## src/rtl/gru_pkg.sv

```systemverilog
// rtl/gru_pkg.sv - shared fixed-point constants and state encoding for GRU stages
package gru_pkg;
    localparam int DW      = 16;
    localparam int FRAC    = 12;
    localparam int SAT_MAX = (1 << (DW - 1)) - 1;
    localparam int SAT_MIN = -(1 << (DW - 1));

    typedef enum logic [1:0] {
        ST_IDLE  = 2'd0,
        ST_ISSUE = 2'd1,
        ST_DRAIN = 2'd2,
        ST_OUT   = 2'd3
    } state_e;
endpackage

```

## src/rtl/fxp_round_sat.sv

```systemverilog
// rtl/fxp_round_sat.sv - round-half-up, bias add and saturate an accumulator to DW bits
module fxp_round_sat
    import gru_pkg::*;
#(
    parameter int ACC_W = 40
) (
    input  logic signed [ACC_W-1:0] acc_i,
    input  logic signed [DW-1:0]    bias_i,
    output logic signed [DW-1:0]    y_o
);
    // One guard bit so adding the rounding constant cannot wrap near full scale.
    localparam logic signed [ACC_W:0] RND = (ACC_W + 1)'(1) <<< (FRAC - 1);
    localparam logic signed [ACC_W:0] HI  = (ACC_W + 1)'(SAT_MAX);
    localparam logic signed [ACC_W:0] LO  = (ACC_W + 1)'(SAT_MIN);

    logic signed [ACC_W:0] acc_x;
    logic signed [ACC_W:0] rounded;
    logic signed [ACC_W:0] biased;

    always_comb begin
        acc_x   = {acc_i[ACC_W-1], acc_i};
        rounded = (acc_x + RND) >>> FRAC;
        biased  = rounded + (ACC_W + 1)'(bias_i);
        if (biased > HI) begin
            y_o = DW'(SAT_MAX);
        end else if (biased < LO) begin
            y_o = DW'(SAT_MIN);
        end else begin
            y_o = biased[DW-1:0];
        end
    end
endmodule

```

## src/rtl/gru_l1_mac.sv

```systemverilog
// rtl/gru_l1_mac.sv - layer-1 windowed dot-product sequencer with rounded, biased, saturated output
module gru_l1_mac
    import gru_pkg::*;
#(
    parameter int N_IN  = 8,
    parameter int AW    = 10,
    parameter int ACC_W = 40
) (
    input  logic                 clk,
    input  logic                 rstn,
    input  logic [31:0]          idx_in,
    input  logic                 idx_stb,
    output logic [AW-1:0]        x_addr,
    input  logic signed [DW-1:0] x_rdata,
    output logic [AW-1:0]        w_addr,
    input  logic signed [DW-1:0] w_rdata,
    input  logic signed [DW-1:0] bias,
    output logic signed [DW-1:0] y_out,
    output logic                 y_valid,
    output logic                 busy,
    output logic                 overrun
);
    localparam int TW = (N_IN > 1) ? $clog2(N_IN) : 1;

    state_e                   state_q, state_d;
    logic [TW-1:0]            tap_q, tap_d;
    logic [AW-1:0]            base_q, base_d;
    logic signed [ACC_W-1:0]  acc_q, acc_d;
    logic signed [DW-1:0]     y_q;
    logic                     y_valid_q;
    logic                     overrun_q;

    logic                     accept;
    logic                     acc_en;
    logic                     last_tap;
    logic signed [2*DW-1:0]   prod;
    logic signed [DW-1:0]     y_next;
    logic                     unused_idx;

    assign unused_idx = ^idx_in[31:AW];
    assign last_tap   = (tap_q == TW'(N_IN - 1));

    always_ff @(posedge clk) begin
        if (!rstn) begin
            state_q <= ST_IDLE;
        end else begin
            state_q <= state_d;
        end
    end

    always_comb begin
        state_d = state_q;
        case (state_q)
            ST_IDLE:  if (idx_stb) state_d = ST_ISSUE;
            ST_ISSUE: if (last_tap) state_d = ST_DRAIN;
            ST_DRAIN: state_d = ST_OUT;
            ST_OUT:   state_d = idx_stb ? ST_ISSUE : ST_IDLE;
            default:  state_d = ST_IDLE;
        endcase
    end

    // Products trail their addresses by one cycle, so tap 0 accumulates on the second ISSUE cycle.
    always_comb begin
        accept = idx_stb && (state_q == ST_IDLE || state_q == ST_OUT);
        busy   = (state_q == ST_ISSUE) || (state_q == ST_DRAIN);
        acc_en = (state_q == ST_ISSUE && tap_q != '0) || (state_q == ST_DRAIN);
        x_addr = '0;
        w_addr = '0;
        if (state_q == ST_ISSUE) begin
            x_addr = base_q + AW'(tap_q);
            w_addr = AW'(tap_q);
        end
    end

    always_comb begin
        prod   = x_rdata * w_rdata;
        acc_d  = acc_q;
        if (accept) begin
            acc_d = '0;
        end else if (acc_en) begin
            acc_d = acc_q + ACC_W'(prod);
        end
        tap_d  = (state_q == ST_ISSUE && !last_tap) ? tap_q + TW'(1) : '0;
        base_d = accept ? idx_in[AW-1:0] : base_q;
    end

    fxp_round_sat #(.ACC_W(ACC_W)) u_round_sat (
        .acc_i  (acc_d),
        .bias_i (bias),
        .y_o    (y_next)
    );

    always_ff @(posedge clk) begin
        if (!rstn) begin
            tap_q     <= '0;
            base_q    <= '0;
            acc_q     <= '0;
            y_q       <= '0;
            y_valid_q <= 1'b0;
            overrun_q <= 1'b0;
        end else begin
            tap_q     <= tap_d;
            base_q    <= base_d;
            acc_q     <= acc_d;
            y_valid_q <= (state_q == ST_DRAIN);
            overrun_q <= overrun_q | (idx_stb & busy);
            if (state_q == ST_DRAIN) begin
                y_q <= y_next;
            end
        end
    end

    assign y_out   = y_q;
    assign y_valid = y_valid_q;
    assign overrun = overrun_q;
endmodule

```

## config.mk

```make
export PLATFORM = ihp-sg13g2
export DESIGN_NAME = gru_l1_mac
export DESIGN_NICKNAME = d
export VERILOG_FILES = /design/src/rtl/gru_pkg.sv /design/src/rtl/fxp_round_sat.sv /design/src/rtl/gru_l1_mac.sv
export SDC_FILE = /design/constraint.sdc
export NUM_CORES = 1
export LEC_CHECK = 0
export ABC_AREA = 1
export BUFFER_PORTS_ARGS = -buffer_cell sg13g2_buf_2
export CORE_AREA = 20 20 342 345
export DETAILED_ROUTE_END_ITERATION = 12
export DIE_AREA = 0 0 362 365
export GPL_ROUTABILITY_DRIVEN = 0
export GPL_TIMING_DRIVEN = 0
export PLACE_DENSITY_LB_ADDON = 0.25
export SKIP_CTS_REPAIR_TIMING = 1
export SYNTH_ARGS = -nofsm -noshare
export SYNTH_HDL_FRONTEND = slang
export SYNTH_SLANG_ARGS = --single-unit
```

## constraint.sdc

```tcl
create_clock -name clk -period 11.4 [get_ports clk]
set_clock_uncertainty 0.1 [all_clocks]
set_input_delay 1.71 -clock clk [delete_from_list [all_inputs] [get_ports clk]]
set_output_delay 1.71 -clock clk [all_outputs]
set_load 0.01 [all_outputs]
```

==> results.json, run 1 <==
{
  "numCtsBuffers": 17,
  "grt_pass1_wl_mm": 112,
  "synth.yosys.warnings": 1,
  "grt_pass1_vias": 18415,
  "first_iter_violations": 452,
  "drv_slew": 0,
  "grt_max_degree": 17,
  "syn_inst": 3200,
  "wl_mm": 70.1,
  "drv_cap": 0,
  "synth_cell_types": 35,
  "cts_tree": "done",
  "endpoint_kind": "register",
  "path_class": "in -> reg",
  "violations": "fanout limit",
  "synth_ff_type": "dfrbpq_1",
  "antenna_found_initial": 0,
  "status": "complete, but fails checks",
  "yosysTopAreaCell": "xnor2_1",
  "crit_slowest_cell": "nor2_1",
  "synth.avg_cell_area_sq_um": 10.6,
  "clk_pin_slew_ps": 20,
  "cp_max_fo": 8,
  "hold_viol": 0,
  "core_area_sq_um": 103000,
  "fmax_ghz": 0.115,
  "diodes": 0,
  "cts_root_buf": "buf_16",
  "setup_viol": 0,
  "grt_usage_pct": 7.03,
  "fillers": 7183,
  "drive_gt1_share_pct": 7.00,
  "first_pass_iters": 5,
  "finalCritPeriodShare_pct": 76.6,
  "dieArea_sq_um": 132000,
  "wl_per_cell_microns": 20.4,
  "ys_seq_elements": 73,
  "critical_path.max_stage_delay_ps": 320,
  "drc": 0,
  "port_buffers": 59,
  "start_util_pct": 32.9,
  "fanout_violations": 1,
  "clkSinkCount": 73,
  "die_y_microns": 365,
  "synth-seq-area-share_pct": 10.5,
  "timing.slew.headroom_pct": 87.3,
  "dp_hpwl_mm": 62.4,
  "pin_count": 122,
  "die_w_microns": 362,
  "vias": 18003,
  "overflow": 0,
  "tightest_slew_ps": 318,
  "cp-start-kind": "primary input",
  "final.min_clock_period_ps": 8730,
  "rsz0062_at_grt": "no",
  "clock_path_buffers": 2,
  "arrival_ps": 8720,
  "setup-tns-final_ps": 0,
  "clk_latency_ps": 230,
  "ant_nets": 0,
  "syn-cell-area_sq_um": 34000,
  "rows": 85,
  "fin_nets": 3520,
  "num_tap_cells": 0,
  "via_per_inst": 5.23,
  "synth_top_area_share_pct": 18.4,
  "synthTopCellsByArea": "xnor2_1, nand2_1, xor2_1",
  "holdCritPathClass": "reg -> reg",
  "area_growth_pct": 7.35,
  "h-tree-depth": 4,
  "cpMostUsedCell": "nand2_2",
  "required_ps": 11400
}
==> registers in the layout (all words and copies together) (netlist names) <==
| signal | cells |
|---|---|
| tap_q | 3 |
| base_q | 10 |
| acc_q | 40 |
| overrun | 1 |
| y_out | 16 |
| y_valid | 1 |
| state_q | 2 |
==> Yosys cell counts (10+ instances only) <==
library cell    n
buf_1          81
a21oi_1       263
buf_8          17
inv_1         322
xor2_1        284
nor2_1        280
nand2_1       596
o21ai_1       106
a22oi_1        18
buf_4          16
dfrbpq_1       73
nor3_1         28
nand2_2        62
a21o_1         71
and2_1         78
buf_2          23
nand3_1       130
or2_1          10
a21oi_2        18
xnor2_1       431
nor2b_1       151
nand2b_1      104
==> logic make-up (layout without fill, tap and decap cells) <==
| family | count (synthesis) | count (layout) | synth area share, % |
|---|---|---|---|
| XOR/XNOR | 715 | 715 | 30.5 |
| AO/OA/AOI/OAI | 477 | 477 | 13.9 |
| buffers and inverters | 471 | 635 | 10.1 |
| AND/OR/NAND/NOR | 1462 | 1462 | 34.9 |
| flip-flops | 73 | 73 | 10.5 |
| other | 2 | 80 | 0.0427 |
==> through the flow <==
stage | cell area (sq um) | util [%] | hold slack [ps] | worst slack [ps] | std cells
global placement | 35100 | 33.9 | 177 | 3120 | 3337
global route | 36500 | 35.3 | 231 | 1780 | 3442
floorplan | 34500 | - | 167 | 4410 | 3278
detailed placement | 35700 | 34.5 | 182 | 2310 | 3418
finish | 36500 | 35.3 | 189 | 2670 | 3442
CTS | 36500 | 35.3 | 191 | 2570 | 3442
==> metal layers <==
layer | share of wire [%] | routed length (microns) | up-vias | global-route usage, %
Metal5 | 0 | 0 | - | 0
Metal4 | 1.4 | 961 | 0 | 0.0386
Metal3 | 46 | 32000 | 125 | 12.1
Metal2 | 53 | 37100 | 7557 | 16.4
Metal1 | - | - | 10321 | -
==> critical path: cells and delay by family <==
family	cells	cell delay, ps
buffers and inverters	12	1450
and+or+nand+nor	41	4180
xor gates and xnor gates	4	530
AOI/OAI and AO/OA	6	840
==> cell type report <==
type                            instances  area [sq um]  area share (%)
Buffer                                141          1610            4.42
Sequential cell                        73          3580            9.80
Multi-Input combinational cell       2654         27000            73.9
Clock buffer                           17           771            2.11
Clock inverter                          7          38.1           0.104
Timing Repair Buffer                  140          1120            3.08
Inverter                              330          1810            4.96
Tie cell                               80           581            1.59
==> worst paths after layout <==
kind / start / to / slack, ps / cells after the start
worst max-delay path: w_rdata[0] / y_out[11] / 2670 / 63
worst min-delay path: overrun / overrun / 190 / 2
worst max register to register: acc_q[0] / y_out[11] / 4900 / 59
worst min register to register: overrun / overrun / 190 / 2
==> placed cells by master, fill, tap and decap left out, types with 10 or more instances in the layout <==
master / Yosys / final
a21o_1: 71 / 71
a21oi_1: 263 / 263
nor2b_1: 151 / 151
buf_16: 4 / 21
tiehi: 1 / 73
nor3_1: 28 / 28
buf_8: 17 / 17
nor2_1: 280 / 280
xnor2_1: 431 / 431
and2_1: 78 / 78
xor2_1: 284 / 284
a21oi_2: 18 / 18
dfrbpq_1: 73 / 73
nand3_1: 130 / 130
or2_1: 10 / 10
buf_1: 81 / 162
buf_4: 16 / 16
nand2_2: 62 / 62
buf_2: 23 / 82
nand2b_1: 104 / 104
o21ai_1: 106 / 106
inv_1: 322 / 329
nand2_1: 596 / 596
a22oi_1: 18 / 18
Power of run 1 is left out: the tool's default activity adds up to more than one toggle a clock period on the data nets, which glitch-free logic cannot reach.
==> inputs of run 2 (changes only) <==
Clock period 11.4 ns to 8.4 ns, I/O delays scaled along.
==> results.json, run 2 (synthesis gave the netlist of run 1 again) <==
{
  "clk_latency_ps": 230,
  "fillers": 7181,
  "final_common_cell": "nand2_1",
  "drc": 0,
  "first_pass_iters": 5,
  "place_ws_ps": -243,
  "clock_path_buffers": 2,
  "antenna_found_initial": 0,
  "port_buffers": 59,
  "grt_max_degree": 17,
  "setup_ws_ps": 840,
  "numCtsBuffers": 17,
  "holdCritPathClass": "reg -> reg",
  "holdWs_ps": 190,
  "drv_cap": 0,
  "tightest_slew_ps": 323,
  "area_growth_pct": 7.66,
  "status": "complete, but fails checks",
  "wl_per_cell_microns": 20.3,
  "dp_hpwl_mm": 62.4,
  "h-tree-depth": 4,
  "vias": 18071,
  "cp_max_fo": 8,
  "multi_input_area_sq_um": 27000,
  "finalCritPeriodShare_pct": 90.0,
  "dieArea_sq_um": 132000,
  "final_cell_area_sq_um": 36600,
  "rsz0062_at_grt": "no",
  "timing.slew.headroom_pct": 87.1,
  "hold_viol": 0,
  "cpMostUsedCell": "xor2_1",
  "fmax_ghz": 0.132,
  "wl_mm": 70.2,
  "crit_slowest_cell": "xnor2_1",
  "cts_tree": "done",
  "arrival_ps": 7560,
  "die_w_microns": 362,
  "drv_slew": 0,
  "grt_usage_pct": 7.03,
  "pin_count": 122,
  "die_y_microns": 365,
  "top_register": "acc_q",
  "required_ps": 8400,
  "diodes": 0,
  "final.min_clock_period_ps": 7560,
  "cts_root_buf": "buf_16",
  "start_util_pct": 32.9,
  "ant_nets": 0,
  "num_tap_cells": 0,
  "critical_path.max_stage_delay_ps": 230,
  "fin_nets": 3530,
  "clk_pin_slew_ps": 30,
  "cp-start-kind": "primary input",
  "regArea_sq_um": 3580,
  "first_iter_violations": 477,
  "overflow": 0,
  "path_class": "in -> reg",
  "placed_area_sq_um": 35700,
  "clkSinkCount": 73,
  "fanout_violations": 1,
  "endpoint_kind": "register",
  "final_cell_mix": "nand2_1, xnor2_1, inv_1",
  "rows": 85,
  "violations": "fanout limit",
  "via_per_inst": 5.23,
  "core_area_sq_um": 103000,
  "drive_gt1_share_pct": 7.21,
  "final_util_pct": 35.4,
  "largest_reg_flops": 40,
  "setup_viol": 0,
  "grt_pass1_vias": 18415,
  "grt_pass1_wl_mm": 112
}
==> run 2: critical path, delay by kind of cell <==
| family | cells | cell delay, ps |
|---|---|---|
| xor gates and xnor gates | 14 | 2370 |
| and+or+nand+nor | 30 | 2770 |
| buffers and inverters | 10 | 980 |
| AOI/OAI and AO/OA | 2 | 190 |
==> run 2: path summary, 6_finish.rpt <==
path              startpoint        end  slack (ps)  depth (start not counted)
setup reg to reg    acc_q[3]  y_out[11]        2240                         57
setup / recovery  x_rdata[1]  y_out[11]         840                         56
hold / removal      acc_q[0]   acc_q[0]         190                          2
hold reg to reg     acc_q[0]   acc_q[0]         190                          2
==> run 2: area by class of cell <==
class | instances | share of cell area, %
inverter | 330 | 4.95
sequential | 73 | 9.78
multi-input combinational | 2654 | 73.7
tie | 80 | 1.59
timing repair buffer | 150 | 3.34
clock inverter | 7 | 0.104
clock buffer | 17 | 2.11
buffer | 141 | 4.40
==> run 2: metrics by stage <==
stage | TNS [ps] | std cells
3_5_place_dp | -1880 | 3418
2_1_floorplan | 0 | 3278
5_1_grt | 0 | 3452
6_report | 0 | 3452
3_3_place_gp | 0 | 3337
4_1_cts | 0 | 3442
==> run 2: per-layer routing <==
metal	routed length (microns)	part of all wire, %	track usage (%)
Metal5	0	0	0
Metal4	997	1.4	0.0386
Metal3	32100	46	12.1
Metal2	37200	53	16.4
Power of run 2 is left out for the same reason.
==> inputs of run 3 (changes only) <==
Settings changed: CORE_AREA 20 20 342 345 to 20 20 347 350, DIE_AREA 0 0 362 365 to 0 0 367 370, SYNTH_HIERARCHICAL set to 1.
==> results.json, run 3 <==
{
  "status": "complete, but fails checks",
  "violations": "fanout limit",
  "cpMostUsedCell": "nand2_1",
  "cts_tree": "done",
  "start_util_pct": 32.8,
  "wl_per_cell_microns": 22.6,
  "die_w_microns": 367,
  "first_iter_violations": 750,
  "vias": 19473,
  "overflow": 0,
  "area_growth_pct": 7.17,
  "clk_pin_slew_ps": 20,
  "regArea_sq_um": 3580,
  "arrival_ps": 7750,
  "place_inst": 3507,
  "critical_path.max_stage_delay_ps": 220,
  "timing.slew.headroom_pct": 87.9,
  "final.min_clock_period_ps": 7760,
  "top_register": "acc_q",
  "first_pass_iters": 5,
  "grt_pass1_vias": 19438,
  "num_tap_cells": 0,
  "h-tree-depth": 4,
  "ant_nets": 0,
  "port_buffers": 59,
  "cts_root_buf": "buf_16",
  "fin_nets": 3611,
  "fanout_violations": 1,
  "largest_reg_flops": 40,
  "numCtsBuffers": 17,
  "drv_cap": 0,
  "antenna_found_initial": 0,
  "fmax_ghz": 0.129,
  "final_cell_mix": "nand2_1, xnor2_1, inv_1",
  "rsz0062_at_grt": "no",
  "dieArea_sq_um": 136000,
  "drv_slew": 0,
  "syn-cell-area_sq_um": 34800,
  "drive_gt1_share_pct": 9.03,
  "pin_count": 122,
  "setup_ws_ps": 639,
  "syn_inst": 3292,
  "clock_path_buffers": 2,
  "crit_slowest_cell": "buf_1",
  "endpoint_kind": "register",
  "hold_viol": 0,
  "path_class": "in -> reg",
  "via_per_inst": 5.51,
  "die_y_microns": 370,
  "fillers": 7377,
  "grt_usage_pct": 7.62,
  "synth.yosys.warnings": 4,
  "diodes": 0,
  "stdcell_count": 3533,
  "cp_max_fo": 8,
  "grt_max_degree": 17,
  "place_ws_ps": 292,
  "wl_mm": 79.7,
  "required_ps": 8390,
  "tightest_slew_ps": 303,
  "setup-tns-final_ps": 0,
  "synth.avg_cell_area_sq_um": 10.6,
  "finalCritPeriodShare_pct": 92.4,
  "final_common_cell": "nand2_1",
  "holdCritPathClass": "reg -> reg",
  "rows": 86,
  "drc": 0,
  "clk_latency_ps": 220,
  "multi_input_area_sq_um": 27600,
  "clkSinkCount": 73,
  "cp-start-kind": "primary input",
  "setup_viol": 0,
  "dp_hpwl_mm": 70.2,
  "core_area_sq_um": 106000,
  "grt_pass1_wl_mm": 124
}
run 3: changes by cell type in the layout (fill, tap and decap cells not counted), sizes merged, moves of 10 or more:
cell	delta
nand3b	+10
buf	-12
a21oi	+26
nand3	+14
inv	+15
nor3	+13
a21o	-24
xnor2	-22
nor2	-25
and2	+13
nand2	+58
nand2b	+14
run 3: worst paths after layout:
kind                    from        to  slack, ps  cells past startpoint
hold / removal       overrun   overrun        180                      2
setup reg to reg    acc_q[3]  y_out[6]       2040                     60
hold reg to reg      overrun   overrun        180                      2
setup / recovery  x_rdata[6]  y_out[6]        640                     52
run 3: layout make-up:
| class | instances | area share [%] |
|---|---|---|
| Buffer | 140 | 4.72 |
| Clock buffer | 17 | 2.06 |
| Clock inverter | 7 | 0.102 |
| Inverter | 345 | 5.11 |
| Multi-Input combinational cell | 2732 | 73.9 |
| Sequential cell | 73 | 9.58 |
| Tie cell | 80 | 1.55 |
| Timing Repair Buffer | 139 | 3.01 |
run 3: through the flow:
stage	hold slack, ps	utilization, %	cell area (sq um)
floorplan	152	-	35400
global placement	174	33.9	35900
detailed placement	175	34.4	36500
CTS	187	35.2	37300
global route	223	35.2	37300
finish	183	35.2	37300
run 3: worst max-delay path, delay by kind of cell:
family | cells | cell delay (ps)
simple gates | 30 | 3330
xor+xnor | 13 | 2110
buf+inv | 7 | 820
compound gates | 2 | 240
run 3: layer usage:
| metal | routed length, microns | GRT usage [%] | vias up | share of wire [%] |
|---|---|---|---|---|
| Metal4 | 1480 | 0 | 0 | 1.9 |
| Metal2 | 42200 | 18.1 | 8620 | 53 |
| Metal1 | - | - | 10634 | - |
| Metal3 | 36000 | 12.8 | 219 | 45 |
| Metal5 | 0 | 0 | - | 0 |
Power of run 3 is left out for the same reason.
